**src/rtl/ce_gen_if.sv**
```systemverilog
// rtl/ce_gen_if.sv - control inputs and enable strobes of the clock-enable generator
interface ce_gen_if #(
    parameter int CHANNELS = 2
);
    logic                power;
    logic                restart;
    logic [CHANNELS-1:0] hold;
    logic [CHANNELS-1:0] ce_p;
    logic [CHANNELS-1:0] ce_n;
    logic                running;

    modport master (
        input  power,
        input  restart,
        input  hold,
        output ce_p,
        output ce_n,
        output running
    );

    modport slave (
        output power,
        output restart,
        output hold,
        input  ce_p,
        input  ce_n,
        input  running
    );
endinterface

```
**src/rtl/ce_gen.sv**
```systemverilog
// rtl/ce_gen.sv - multi-channel fractional clock-enable generator with p/n phase strobes
module ce_gen #(
    parameter int                          CHANNELS = 2,
    parameter int                          ACC_W    = 16,
    parameter logic [CHANNELS*ACC_W-1:0]   NUM      = {16'd1, 16'd1},
    parameter logic [CHANNELS*ACC_W-1:0]   DEN      = {16'd2, 16'd8}
) (
    input logic        clock,
    input logic        reset,
    ce_gen_if.master   bus
);
    logic pwr_meta;
    logic pwr_sync;

    // power comes straight from the PLL lock pin, so it is brought into the clock domain first
    always_ff @(posedge clock or posedge reset) begin
        if (reset) begin
            pwr_meta <= 1'b0;
            pwr_sync <= 1'b0;
        end else begin
            pwr_meta <= bus.power;
            pwr_sync <= pwr_meta;
        end
    end

    assign bus.running = pwr_sync;

    for (genvar i = 0; i < CHANNELS; i++) begin : g_ch
        localparam logic [ACC_W-1:0] NUM_I = NUM[i*ACC_W +: ACC_W];
        localparam logic [ACC_W-1:0] DEN_I = DEN[i*ACC_W +: ACC_W];

        if (DEN_I == '0) begin : g_bad_den
            $error("ce_gen: channel %0d has DEN of zero", i);
        end
        if (NUM_I == '0) begin : g_bad_num
            $error("ce_gen: channel %0d has NUM of zero", i);
        end
        if ({NUM_I, 1'b0} > {1'b0, DEN_I}) begin : g_bad_ratio
            $error("ce_gen: channel %0d needs 2*NUM <= DEN", i);
        end

        logic [ACC_W-1:0] acc;
        logic             phase;
        logic             strobe_p;
        logic             strobe_n;
        logic             run;
        logic [ACC_W:0]   sum;

        // stepping by 2*NUM makes each half-period (p to n, n to p) last DEN/(2*NUM) clocks on average
        assign run = pwr_sync & ~bus.hold[i] & ~bus.restart;
        assign sum = {1'b0, acc} + {NUM_I, 1'b0};

        always_ff @(posedge clock or posedge reset) begin
            if (reset) begin
                acc      <= '0;
                phase    <= 1'b0;
                strobe_p <= 1'b0;
                strobe_n <= 1'b0;
            end else if (bus.restart) begin
                acc      <= '0;
                phase    <= 1'b0;
                strobe_p <= 1'b0;
                strobe_n <= 1'b0;
            end else if (run) begin
                if (sum >= {1'b0, DEN_I}) begin
                    acc      <= ACC_W'(sum - {1'b0, DEN_I});
                    phase    <= ~phase;
                    strobe_p <= ~phase;
                    strobe_n <= phase;
                end else begin
                    acc      <= sum[ACC_W-1:0];
                    strobe_p <= 1'b0;
                    strobe_n <= 1'b0;
                end
            end else begin
                strobe_p <= 1'b0;
                strobe_n <= 1'b0;
            end
        end

        assign bus.ce_p[i] = strobe_p;
        assign bus.ce_n[i] = strobe_n;
    end
endmodule

```
**src/flat_wrapper.sv**
```systemverilog
// flat-port wrapper written by rule: the top's interface ports become plain ports
module ce_gen_flat 
#(
    parameter int                          CHANNELS = 2,
    parameter int                          ACC_W    = 16,
    parameter logic [CHANNELS*ACC_W-1:0]   NUM      = {16'd1, 16'd1},
    parameter logic [CHANNELS*ACC_W-1:0]   DEN      = {16'd2, 16'd8}
)
  (clock, reset, bus_power, bus_restart, bus_hold, bus_ce_p, bus_ce_n, bus_running);
  ce_gen_if #(.CHANNELS(CHANNELS)) bus_i ();
  input logic clock;
  input logic reset;
  input wire logic [$bits(bus_i.power)-1:0] bus_power;
  input wire logic [$bits(bus_i.restart)-1:0] bus_restart;
  input wire logic [$bits(bus_i.hold)-1:0] bus_hold;
  output wire logic [$bits(bus_i.ce_p)-1:0] bus_ce_p;
  output wire logic [$bits(bus_i.ce_n)-1:0] bus_ce_n;
  output wire logic [$bits(bus_i.running)-1:0] bus_running;
  assign bus_i.power = bus_power;
  assign bus_i.restart = bus_restart;
  assign bus_i.hold = bus_hold;
  assign bus_ce_p = bus_i.ce_p;
  assign bus_ce_n = bus_i.ce_n;
  assign bus_running = bus_i.running;
  ce_gen #(.CHANNELS(CHANNELS), .ACC_W(ACC_W), .NUM(NUM), .DEN(DEN)) u_core (.clock(clock), .reset(reset), .bus(bus_i));
endmodule
```
**config.mk**
```make
export PLATFORM = asap7
export DESIGN_NAME = ce_gen_flat
export DESIGN_NICKNAME = d
export VERILOG_FILES = /design/src/rtl/ce_gen_if.sv /design/src/rtl/ce_gen.sv /design/src/flat_wrapper.sv
export SDC_FILE = /design/constraint.sdc
export NUM_CORES = 1
export LEC_CHECK = 0
export ABC_AREA = 0
export BUFFER_PORTS_ARGS = -buffer_cell BUFx2_ASAP7_75t_R
export CAP_MARGIN = 40
export CORE_MARGIN = 1.5
export CORE_UTILIZATION = 28
export CORNER = BC
export CTS_CLUSTER_DIAMETER = 50
export DETAILED_ROUTE_END_ITERATION = 12
export PLACE_DENSITY = 0.5
export REMOVE_ABC_BUFFERS = 1
export SETUP_SLACK_MARGIN = 40.0
export SYNTH_ARGS = -nofsm -noshare
export SYNTH_HDL_FRONTEND = slang
export SYNTH_SLANG_ARGS = --single-unit
```
**constraint.sdc**
```tcl
# times in ps, capacitances in fF
create_clock -name clock -period 280 [get_ports clock]
set_input_delay 28 -clock clock [delete_from_list [all_inputs] [get_ports clock]]
set_output_delay 28 -clock clock [all_outputs]
set_load 1 [all_outputs]
```
==> metrics, run 1 <==
Max Freq=4.38 GHz; largest cells by area after synthesis=DFFASRHQNx1, OAI21x1, XNOR2x2; number of CTS-inserted buffers=3; CTS root buffer=BUFx2; Worst setup SP type=register; Crit path required time=306 ps; # H-tree levels=1; FP Rows=30; Pint=441 uW; # fillers=349; Post-Place Worst Slack=58.2 ps; worst slew pin tran=141 ps; CTS max path bufs=2; Final Max Tran Viols=0; #FFs+latches synth=23; Peak supply drop=0.00528 V; Via density=5.95; Tmin final=228 ps; Primary FF master, synth=DFFASRHQNx1; post-DR wirelength/cell=1.55 um; top cells by count, synth=DFFASRHQNx1, INVx1, AND2x2, NAND2x1, OAI21x1; # Post-CTS Setup Buffers=0; die width=11.4 um; Routed WL=345 um; Port Buf Inserts=10; wl on M2=147 um; Yosys warnings=1; vias=1327; sw frac=0.431; CP Class=register to register; Clock Pin Slew Worst Setup and Hold Paths=31 ps; Layout area overhead=16.0%; area of the multi-input gates=9.30 um2; PnR worst setup slack=51.9 ps; worst path buffer plus inverter count=0; count leader, synth=DFFASRHQNx1; max_slew headroom=0.558; overflow left after global routing=0; pin count of the biggest net entering global routing=24; Switching Power=334 uW; Syn Area/Cell=0.146 um2; synthesized cell area=19.7 um2; hold slack=3.76 ps; share of layout cells above drive strength 1=0.276; RSZ-0062 raised after global routing=no; height of the die=11.4 um; Synth cell types=33; CP cell instances=OR5x1, OR5x1, AND4x2, OAI21x1, AND3x2; global-route wire length before repair=566 um; status=finished clean; Seq/Total Area, Yosys=0.442; Final GP Congestion=0.497; post-synth top area share=0.442; vias in the first global route=1179; worst hold-check path type=input port to register; CP peak stage delay=65 ps; CP delay by family, top=simple AND/OR/NAND/NOR gates; placed cell areas=22.3 um2; Arr. time, crit path=255 ps; final worst-path cycle share=0.815; M4 wire length=17 um; register share of total power=0.268; PwrDens=33900 nW/um2; gr usage total=0.0349; Final #Nets=170; DRT Pass-1 Iters=2; Sequential Area=8.72 um2; initial drt markers=33; CTS Sinks=23; post-synth top area cell=DFFASRHQNx1; io pins=11; Clk network pwr share=0.102; Combinational Power Share=0.631; endpoints failing hold=0; Std-Cell Core Area=67.8 um2; critical path peak fanout=8; residual DRC count=0; count of final setup violators=0; Async SR Flop Fraction=1.00; LEAKAGE=10.1 nW; Crit-path slowest cell=DFFASRHQNx1; Tot Pwr=775 uW; cell area after layout=22.9 um2; Worst setup EP type=register; Initial Utilization=0.291; Setup TNS Final=0 ps; area of the die=130 um2; max cap viols=0; CP dominant cell by count=OR5x1; Worst-Skew Late Latency=37 ps; clock skew=3.74 ps; CTS tree=built; Post-DRT Antenna Nets=0; DR WL M3=171 um; diode count=0; DP HPWL=255 um; Post-Syn Instances=135
==> registers in the layout, summed over array words and instances (netlist names) <==
| register | cells |
|---|---|
| u_core.bus.running | 1 |
| u_core.pwr_meta | 1 |
| u_core.g_ch.phase | 2 |
| u_core.g_ch.strobe_n | 2 |
| u_core.g_ch.strobe_p | 2 |
| u_core.g_ch.acc | 15 |
==> area by class of cell <==
cell class	instances	share of cell area
clock buffer	4	0.0197
inverter	18	0.0344
multi-input combinational	83	0.406
sequential	23	0.381
tap	60	0.0764
tie	23	0.0439
timing repair buffer	12	0.0382
==> path summary, 6_finish.rpt <==
path                                           end                   from  slack (ps)  cells after the start
min reg2reg                     u_core.bus.running        u_core.pwr_meta          32                      1
max reg2reg                  u_core.g_ch[0].acc[4]  u_core.g_ch[0].acc[5]          52                      5
min                        u_core.g_ch[1].strobe_n            bus_hold[1]           4                      3
max in group asynchronous   u_core.g_ch[0].acc[11]                  reset         234                      2
max                          u_core.g_ch[0].acc[4]  u_core.g_ch[0].acc[5]          52                      5
min in group asynchronous    u_core.g_ch[0].acc[5]                  reset          21                      2
==> through the flow <==
| stage | utilization | cells |
|---|---|---|
| final | 0.338 | 223 |
| after global routing | 0.338 | 223 |
| after CTS | 0.338 | 223 |
| after detailed placement | 0.329 | 217 |
| after global placement | 0.329 | 217 |
| after floorplan | - | 147 |
==> cell families (layout without fill, tap and decap cells) <==
family	after synthesis	count (layout)	share of synthesized area
XOR/XNOR	6	6	0.0488
flip-flops	23	23	0.442
AO/OA/AOI/OAI	28	28	0.184
buffers and inverters	28	34	0.0843
other	1	23	0.00222
AND/OR/NAND/NOR	49	49	0.239
==> what timing repair did <==
item	4_1_cts	5_1_grt
endpoints found under the hold margin	1	0
gates resized for setup	0	0
hold buffers	2	0
endpoints found under the setup margin	0	0
==> layer usage <==
metal,part of all wire,GRT usage
M7,0,0
M6,0,0
M5,0.026,0.0125
M4,0.049,0.00952
M3,0.50,0.0669
M2,0.43,0.0812
==> power by group through the flow <==
stage | clock (mW) | combinational [mW] | sequential, mW
final | 0.0788 | 0.489 | 0.208
after CTS | 0.0806 | 0.489 | 0.207
after detailed placement | 0 | 0.487 | 0.210
after floorplan | 0 | 0.450 | 0.202
after global routing | 0.0841 | 0.509 | 0.212
after global placement | 0 | 0.487 | 0.209
==> tightest hold or removal path, delay by kind of cell <==
kind	cells	cell delay (ps)
buf+inv	2	16
simple gates	1	11
==> placed cells by master (no fill, tap or decap), types with 2 or more instances in the layout <==
master | synthesis | layout
AND3x1 | 6 | 6
AND2x2 | 8 | 8
AND5x1 | 2 | 2
OR5x1 | 3 | 3
INVx1 | 18 | 18
XNOR2x2 | 5 | 5
NAND2x1 | 7 | 7
AO22x1 | 2 | 2
TIEHIx1 | 1 | 23
BUFx2 | 6 | 15
AND4x2 | 4 | 4
AO32x1 | 2 | 2
AND4x1 | 3 | 3
AO21x1 | 4 | 4
OAI21x1 | 7 | 7
DFFASRHQNx1 | 23 | 23
OA21x2 | 3 | 3
AND3x2 | 2 | 2
OAI22x1 | 3 | 3
OA31x2 | 2 | 2
OR3x1 | 5 | 5
OA211x2 | 2 | 2
NOR2x1 | 6 | 6
No activity file was read; power rests on OpenSTA's default activity.
==> run 2, diff against run 1 <==
==> constraint.sdc (replaced) <==
# times in ps, capacitances in fF
create_clock -name clock -period 240 [get_ports clock]
set_input_delay 24 -clock clock [delete_from_list [all_inputs] [get_ports clock]]
set_output_delay 24 -clock clock [all_outputs]
set_load 1 [all_outputs]
==> metrics, run 2 (synthesized netlist as in run 1, its figures left out) <==
status=finished clean (unchanged); share of layout cells above drive strength 1=0.394 (was 0.276); cell area after layout=25.5 um2 (was 22.9 um2); Final Max Tran Viols=0 (unchanged); global-route wire length before repair=615 um (was 566 um); register share of total power=0.204 (was 0.268); # fillers=331 (was 349); Crit path required time=264 ps (was 306 ps); CP cell instances=BUFx3, OA211x2, AO32x1, AND4x2, OR3x1, AND3x2 (was OR5x1, OR5x1, AND4x2, OAI21x1, AND3x2); pin count of the biggest net entering global routing=24 (unchanged); Port Buf Inserts=10 (unchanged); number of CTS-inserted buffers=3 (unchanged); DR WL M3=200 um (was 171 um); worst hold-check path type=input port to register (unchanged); DRT Pass-1 Iters=2 (unchanged); Tmin final=199 ps (was 228 ps); post-DR wirelength/cell=1.53 um (was 1.55 um); most frequent cells in the layout=BUFx3, DFFASRHQNx1, TIEHIx1 (was DFFASRHQNx1, TIEHIx1, INVx1); CTS root buffer=BUFx2 (unchanged); vias in the first global route=1311 (was 1179); max reg flops=15 (unchanged); Switching Power=432 uW (was 334 uW); Max Freq=5.03 GHz (was 4.38 GHz); CP peak stage delay=47 ps (was 65 ps); CTS tree=built (unchanged); Routed WL=388 um (was 345 um); endpoints failing hold=0 (unchanged); Initial Utilization=0.291 (unchanged); most common cell after layout, fill and taps aside=BUFx3; vias=1492 (was 1327); max cap viols=0 (unchanged); sw frac=0.431 (about the same); Peak supply drop=0.0103 V (was 0.00528 V); Post-DRT Antenna Nets=0 (unchanged); io pins=11 (unchanged); Final GP Congestion=0.499 (was 0.497); Pint=570 uW (was 441 uW); count of final setup violators=0 (unchanged); gr usage total=0.0372 (was 0.0349); wl on M2=155 um (was 147 um); residual DRC count=0 (unchanged); Setup TNS Final=0 ps (unchanged); Crit-path slowest cell=DFFASRHQNx1 (unchanged); Worst-Skew Late Latency=38 ps (was 37 ps); Worst setup EP type=register (unchanged); CTS Sinks=23 (unchanged); hold slack=3.90 ps (was 3.76 ps); placed cell areas=22.7 um2 (was 22.3 um2); Layout area overhead=29.4% (was 16.0%); area of the die=130 um2 (unchanged); Clock Pin Slew Worst Setup and Hold Paths=31 ps (about the same); Worst setup SP type=register (unchanged); worst slew pin tran=143 ps (was 141 ps); DP HPWL=259 um (was 255 um); Via density=5.90 (was 5.95); Final #Nets=200 (was 170); FP Rows=30 (unchanged); die width=11.4 um (unchanged); max_slew headroom=0.553 (was 0.558); CTS max path bufs=2 (unchanged); critical path peak fanout=5 (was 8); clock skew=4.47 ps (was 3.74 ps); Std-Cell Core Area=67.8 um2 (unchanged); Clk network pwr share=0.069 (was 0.102); initial drt markers=24 (was 33); RSZ-0062 raised after global routing=yes (was no); # H-tree levels=1 (unchanged); CP Class=register to register (unchanged); LEAKAGE=13.8 nW (was 10.1 nW); Biggest register=u_core.g_ch.acc (unchanged); height of the die=11.4 um (unchanged); Tot Pwr=1.00 mW (was 775 uW); M4 wire length=20 um (was 17 um); diode count=0 (unchanged); Combinational Power Share=0.727 (was 0.631); overflow left after global routing=0 (unchanged); final worst-path cycle share=0.828 (was 0.815); Final Util=0.377 (was 0.338); PwrDens=39200 nW/um2 (was 33900 nW/um2); Arr. time, crit path=222 ps (was 255 ps)
## run 2: cell count changes in the layout (fill, tap and decap cells not counted), sizes merged
cell and delta:
BUF +29, AO31 +1
## run 2: path summary, 6_finish.rpt
check | cells after the start | slack, ps | endpoint | start
max in group asynchronous | 2 | 198 | u_core.g_ch[0].acc[15] | reset
worst max register to register | 6 | 41 | u_core.g_ch[0].phase | u_core.g_ch[0].acc[3]
worst min register to register | 1 | 32 | u_core.bus.running | u_core.pwr_meta
worst min-delay path | 3 | 4 | u_core.g_ch[1].strobe_n | bus_restart
worst max-delay path | 6 | 41 | u_core.g_ch[0].phase | u_core.g_ch[0].acc[3]
min in group asynchronous | 2 | 18 | u_core.g_ch[0].strobe_n | reset
## run 2: area by class of cell
type	count	area [um2]	area share
Clock buffer	4	0.292	0.0114
Inverter	18	0.787	0.0308
Multi-Input combinational cell	84	9.55	0.374
Sequential cell	23	8.72	0.342
Tap cell	60	1.75	0.0685
Tie cell	23	1.01	0.0394
Timing Repair Buffer	41	3.43	0.134
## run 2: repair_timing
action / 4_1_cts / 5_1_grt
cloned: 1 / 0
setup buffers: 9 / 14
pin swaps: 6 / 7
hold buffers: 3 / 0
endpoints found under the hold margin: 2 / 0
setup endpoints to repair: 9 / 4
gates resized for setup: 1 / 1
## run 2: stage by stage
stage / instances / setup slack, ps
after floorplan: 147 / 27.1
after global placement: 222 / 32.2
after detailed placement: 222 / 27.9
after CTS: 239 / 38.0
after global routing: 253 / 37.8
final: 253 / 41.4
## run 2: layer usage
metal | share of wire | global-route usage | vias up
M2 | 0.40 | 0.0814 | 861
M5 | 0.028 | 0.0131 | 0
M4 | 0.052 | 0.0117 | 12
M1 | - | - | 561
M6 | 0 | 0 | 0
M7 | 0 | 0 | -
M3 | 0.52 | 0.0745 | 58
## run 2: worst max-delay path, delay by kind of cell, from the launching register on
kind / cells / cell delay [ps]
compound gates: 2 / 50
simple gates: 3 / 70
buf+inv: 1 / 17
flops: 1 / 47
## run 2: power groups by stage
stage	Clock (mW)	Combinational (mW)	Sequential [mW]
after floorplan	0	0.525	0.236
after global placement	0	0.608	0.223
after detailed placement	0	0.609	0.223
after CTS	0.0695	0.663	0.217
after global routing	0.0719	0.753	0.207
final	0.0690	0.728	0.205
==> run 3, diff against run 2 <==
--- a/config.mk
+++ b/config.mk
@@ -13,7 +13,7 @@
 export CORNER = BC
 export CTS_CLUSTER_DIAMETER = 50
 export DETAILED_ROUTE_END_ITERATION = 12
-export PLACE_DENSITY = 0.5
+export PLACE_DENSITY = 0.52
 export REMOVE_ABC_BUFFERS = 1
 export SETUP_SLACK_MARGIN = 40.0
 export SYNTH_ARGS = -nofsm -noshare
==> constraint.sdc (replaced) <==
# times in ps, capacitances in fF
create_clock -name clock -period 170 [get_ports clock]
set_input_delay 17 -clock clock [delete_from_list [all_inputs] [get_ports clock]]
set_output_delay 17 -clock clock [all_outputs]
set_load 1 [all_outputs]
==> metrics, run 3 (synthesized netlist as in run 1, its figures left out) <==
pin count of the biggest net entering global routing=24 (unchanged); residual DRC count=0 (unchanged); post-DR wirelength/cell=1.49 um (was 1.53 um); Via density=5.65 (was 5.90); Max Freq=5.16 GHz (was 5.03 GHz); count of final setup violators=16 (was 0); critical path peak fanout=5 (unchanged); number of CTS-inserted buffers=3 (unchanged); Worst R2R Path Depth=6 (unchanged); most common cell after layout, fill and taps aside=BUFx3 (unchanged); # fillers=346 (was 331); Peak supply drop=0.0130 V (was 0.0103 V); Worst setup SP type=register (unchanged); CTS max path bufs=2 (unchanged); vias in the first global route=1375 (was 1311); Routed WL=396 um (was 388 um); Initial Utilization=0.291 (unchanged); CP Class=register to register (unchanged); overflow left after global routing=0 (unchanged); Post-DRT Antenna Nets=0 (unchanged); area of the die=130 um2 (unchanged); # H-tree levels=1 (unchanged); status=complete, but fails checks (was finished clean); RSZ-0062 raised after global routing=yes (unchanged); gr usage total=0.0398 (was 0.0372); worst slew pin tran=147 ps (was 143 ps); initial drt markers=12 (was 24); Reg2Reg Launch Point=u_core.g_ch[0].acc[3] (unchanged); max reg flops=15 (unchanged); CTS root buffer=BUFx2 (unchanged); CTS Sinks=23 (unchanged); Port Buf Inserts=10 (unchanged); global-route wire length before repair=657 um (was 615 um); worst hold-check path type=input port to register (unchanged); diode count=0 (unchanged); max cap viols=0 (unchanged); Hold Crit Endpoint=u_core.g_ch[1].strobe_n (unchanged); Biggest register=u_core.g_ch.acc (unchanged); Worst setup EP type=register (unchanged); Final Max Tran Viols=0 (unchanged); Final #Nets=213 (was 200); most frequent cells in the layout=BUFx3, DFFASRHQNx1, TIEHIx1 (unchanged); hold path cells=4 (was 3); PwrDens=55500 nW/um2 (was 39200 nW/um2); Std-Cell Core Area=67.8 um2 (unchanged); PnR worst setup slack=-23.8 ps (was 41.4 ps); Layout area overhead=37.1% (was 29.4%); final worst-path cycle share=1.14 (was 0.828); reg2reg setup slack=-24 ps (was 41 ps); failing checks=negative setup slack; vias=1502 (was 1492); Post-Place Worst Slack=-27.2 ps (was 27.9 ps); Worst-Skew Late Latency=38 ps (about the same); die width=11.4 um (unchanged); FP Rows=30 (unchanged); Crit path required time=198 ps (was 264 ps); DP HPWL=293 um (was 259 um); Clock Pin Slew Worst Setup and Hold Paths=33 ps (was 31 ps); Setup TNS Final=-304 ps (was 0 ps); Tmin final=194 ps (was 199 ps); max_slew headroom=0.542 (was 0.553); share of layout cells above drive strength 1=0.437 (was 0.394); CTS tree=built (unchanged); Arr. time, crit path=222 ps (about the same); LEAKAGE=15.5 nW (was 13.8 nW); endpoints failing hold=0 (unchanged); height of the die=11.4 um (unchanged); worst hold start=bus_hold[1] (was bus_restart); clock skew=4.16 ps (was 4.47 ps); DRT Pass-1 Iters=2 (unchanged); io pins=11 (unchanged); Final GP Congestion=0.508 (was 0.499); reg-to-reg endpoint=u_core.g_ch[0].phase (unchanged)
==> run 3: changes by cell type in the layout (fill, tap and decap cells not counted), sizes merged <==
| cell | before | now |
|---|---|---|
| INV | 18 | 19 |
| BUF | 45 | 57 |
==> run 3: final cells by class <==
| type | count | area, um2 | area share |
|---|---|---|---|
| flip-flops and latches | 23 | 8.72 | 0.322 |
| clock inverters | 1 | 0.0875 | 0.00323 |
| multi-input cells | 84 | 9.65 | 0.357 |
| clock buffers | 3 | 0.219 | 0.00809 |
| tie cells | 23 | 1.01 | 0.0372 |
| inverters | 18 | 0.802 | 0.0296 |
| repair buffers | 54 | 4.81 | 0.178 |
| well taps | 60 | 1.75 | 0.0647 |
==> run 3: worst max-delay path by stage <==
stage                                     start                     to  slack, ps  cells after the start
after floorplan           u_core.g_ch[0].acc[5]  u_core.g_ch[0].acc[4]        -43                      5
after global placement    u_core.g_ch[0].acc[5]  u_core.g_ch[0].acc[4]        -24                      5
after detailed placement  u_core.g_ch[0].acc[5]  u_core.g_ch[0].acc[4]        -27                      5
after CTS                 u_core.g_ch[0].acc[1]   u_core.g_ch[0].phase        -25                      5
after global routing      u_core.g_ch[0].acc[3]   u_core.g_ch[0].phase        -30                      6
final                     u_core.g_ch[0].acc[3]   u_core.g_ch[0].phase        -24                      6
==> run 3: metrics by stage <==
step	total power [mW]	utilization	hold slack [ps]	instance area, um2	instances
after floorplan	1.07	-	7.03	19.8	147
after global placement	1.31	0.367	18.2	24.9	246
after detailed placement	1.32	0.367	18.4	24.9	246
after CTS	1.49	0.393	3.57	26.7	263
after global routing	1.56	0.399	2.02	27.0	266
final	1.50	0.399	3.71	27.0	266
==> run 3: metal layers <==
metal | share of wire | routed length [um] | vias to the layer above | track usage
M1 | - | - | 587 | -
M2 | 0.40 | 159 | 852 | 0.0888
M3 | 0.53 | 209 | 56 | 0.0825
M4 | 0.061 | 24 | 7 | 0.0146
M5 | 0.010 | 4 | 0 | 0.00656
M6 | 0 | 0 | 0 | 0
M7 | 0 | 0 | - | 0
==> run 3: timing repair <==
action,in CTS,in global routing
endpoints found under the setup margin,19,21
setup buffers,7,3
gates cloned,1,0
endpoints found under the hold margin,4,0
gates resized for setup,6,2
hold buffers,5,0
pin swaps,17,11
==> run 3: critical path, stage by stage (launching register included) <==
cell	delay, ps
DFFASRHQNx1	47
BUFx3	17
OA211x2	23
AO32x1	26
AND4x2	36
OR3x1	15
AND3x2	20
==> run 3: power breakdown <==
part           total, mW  switching [mW]  internal (mW)
registers          0.279          0.0391          0.240
clock network     0.0993          0.0709         0.0284
logic               1.12           0.518          0.605
total               1.50           0.628          0.873
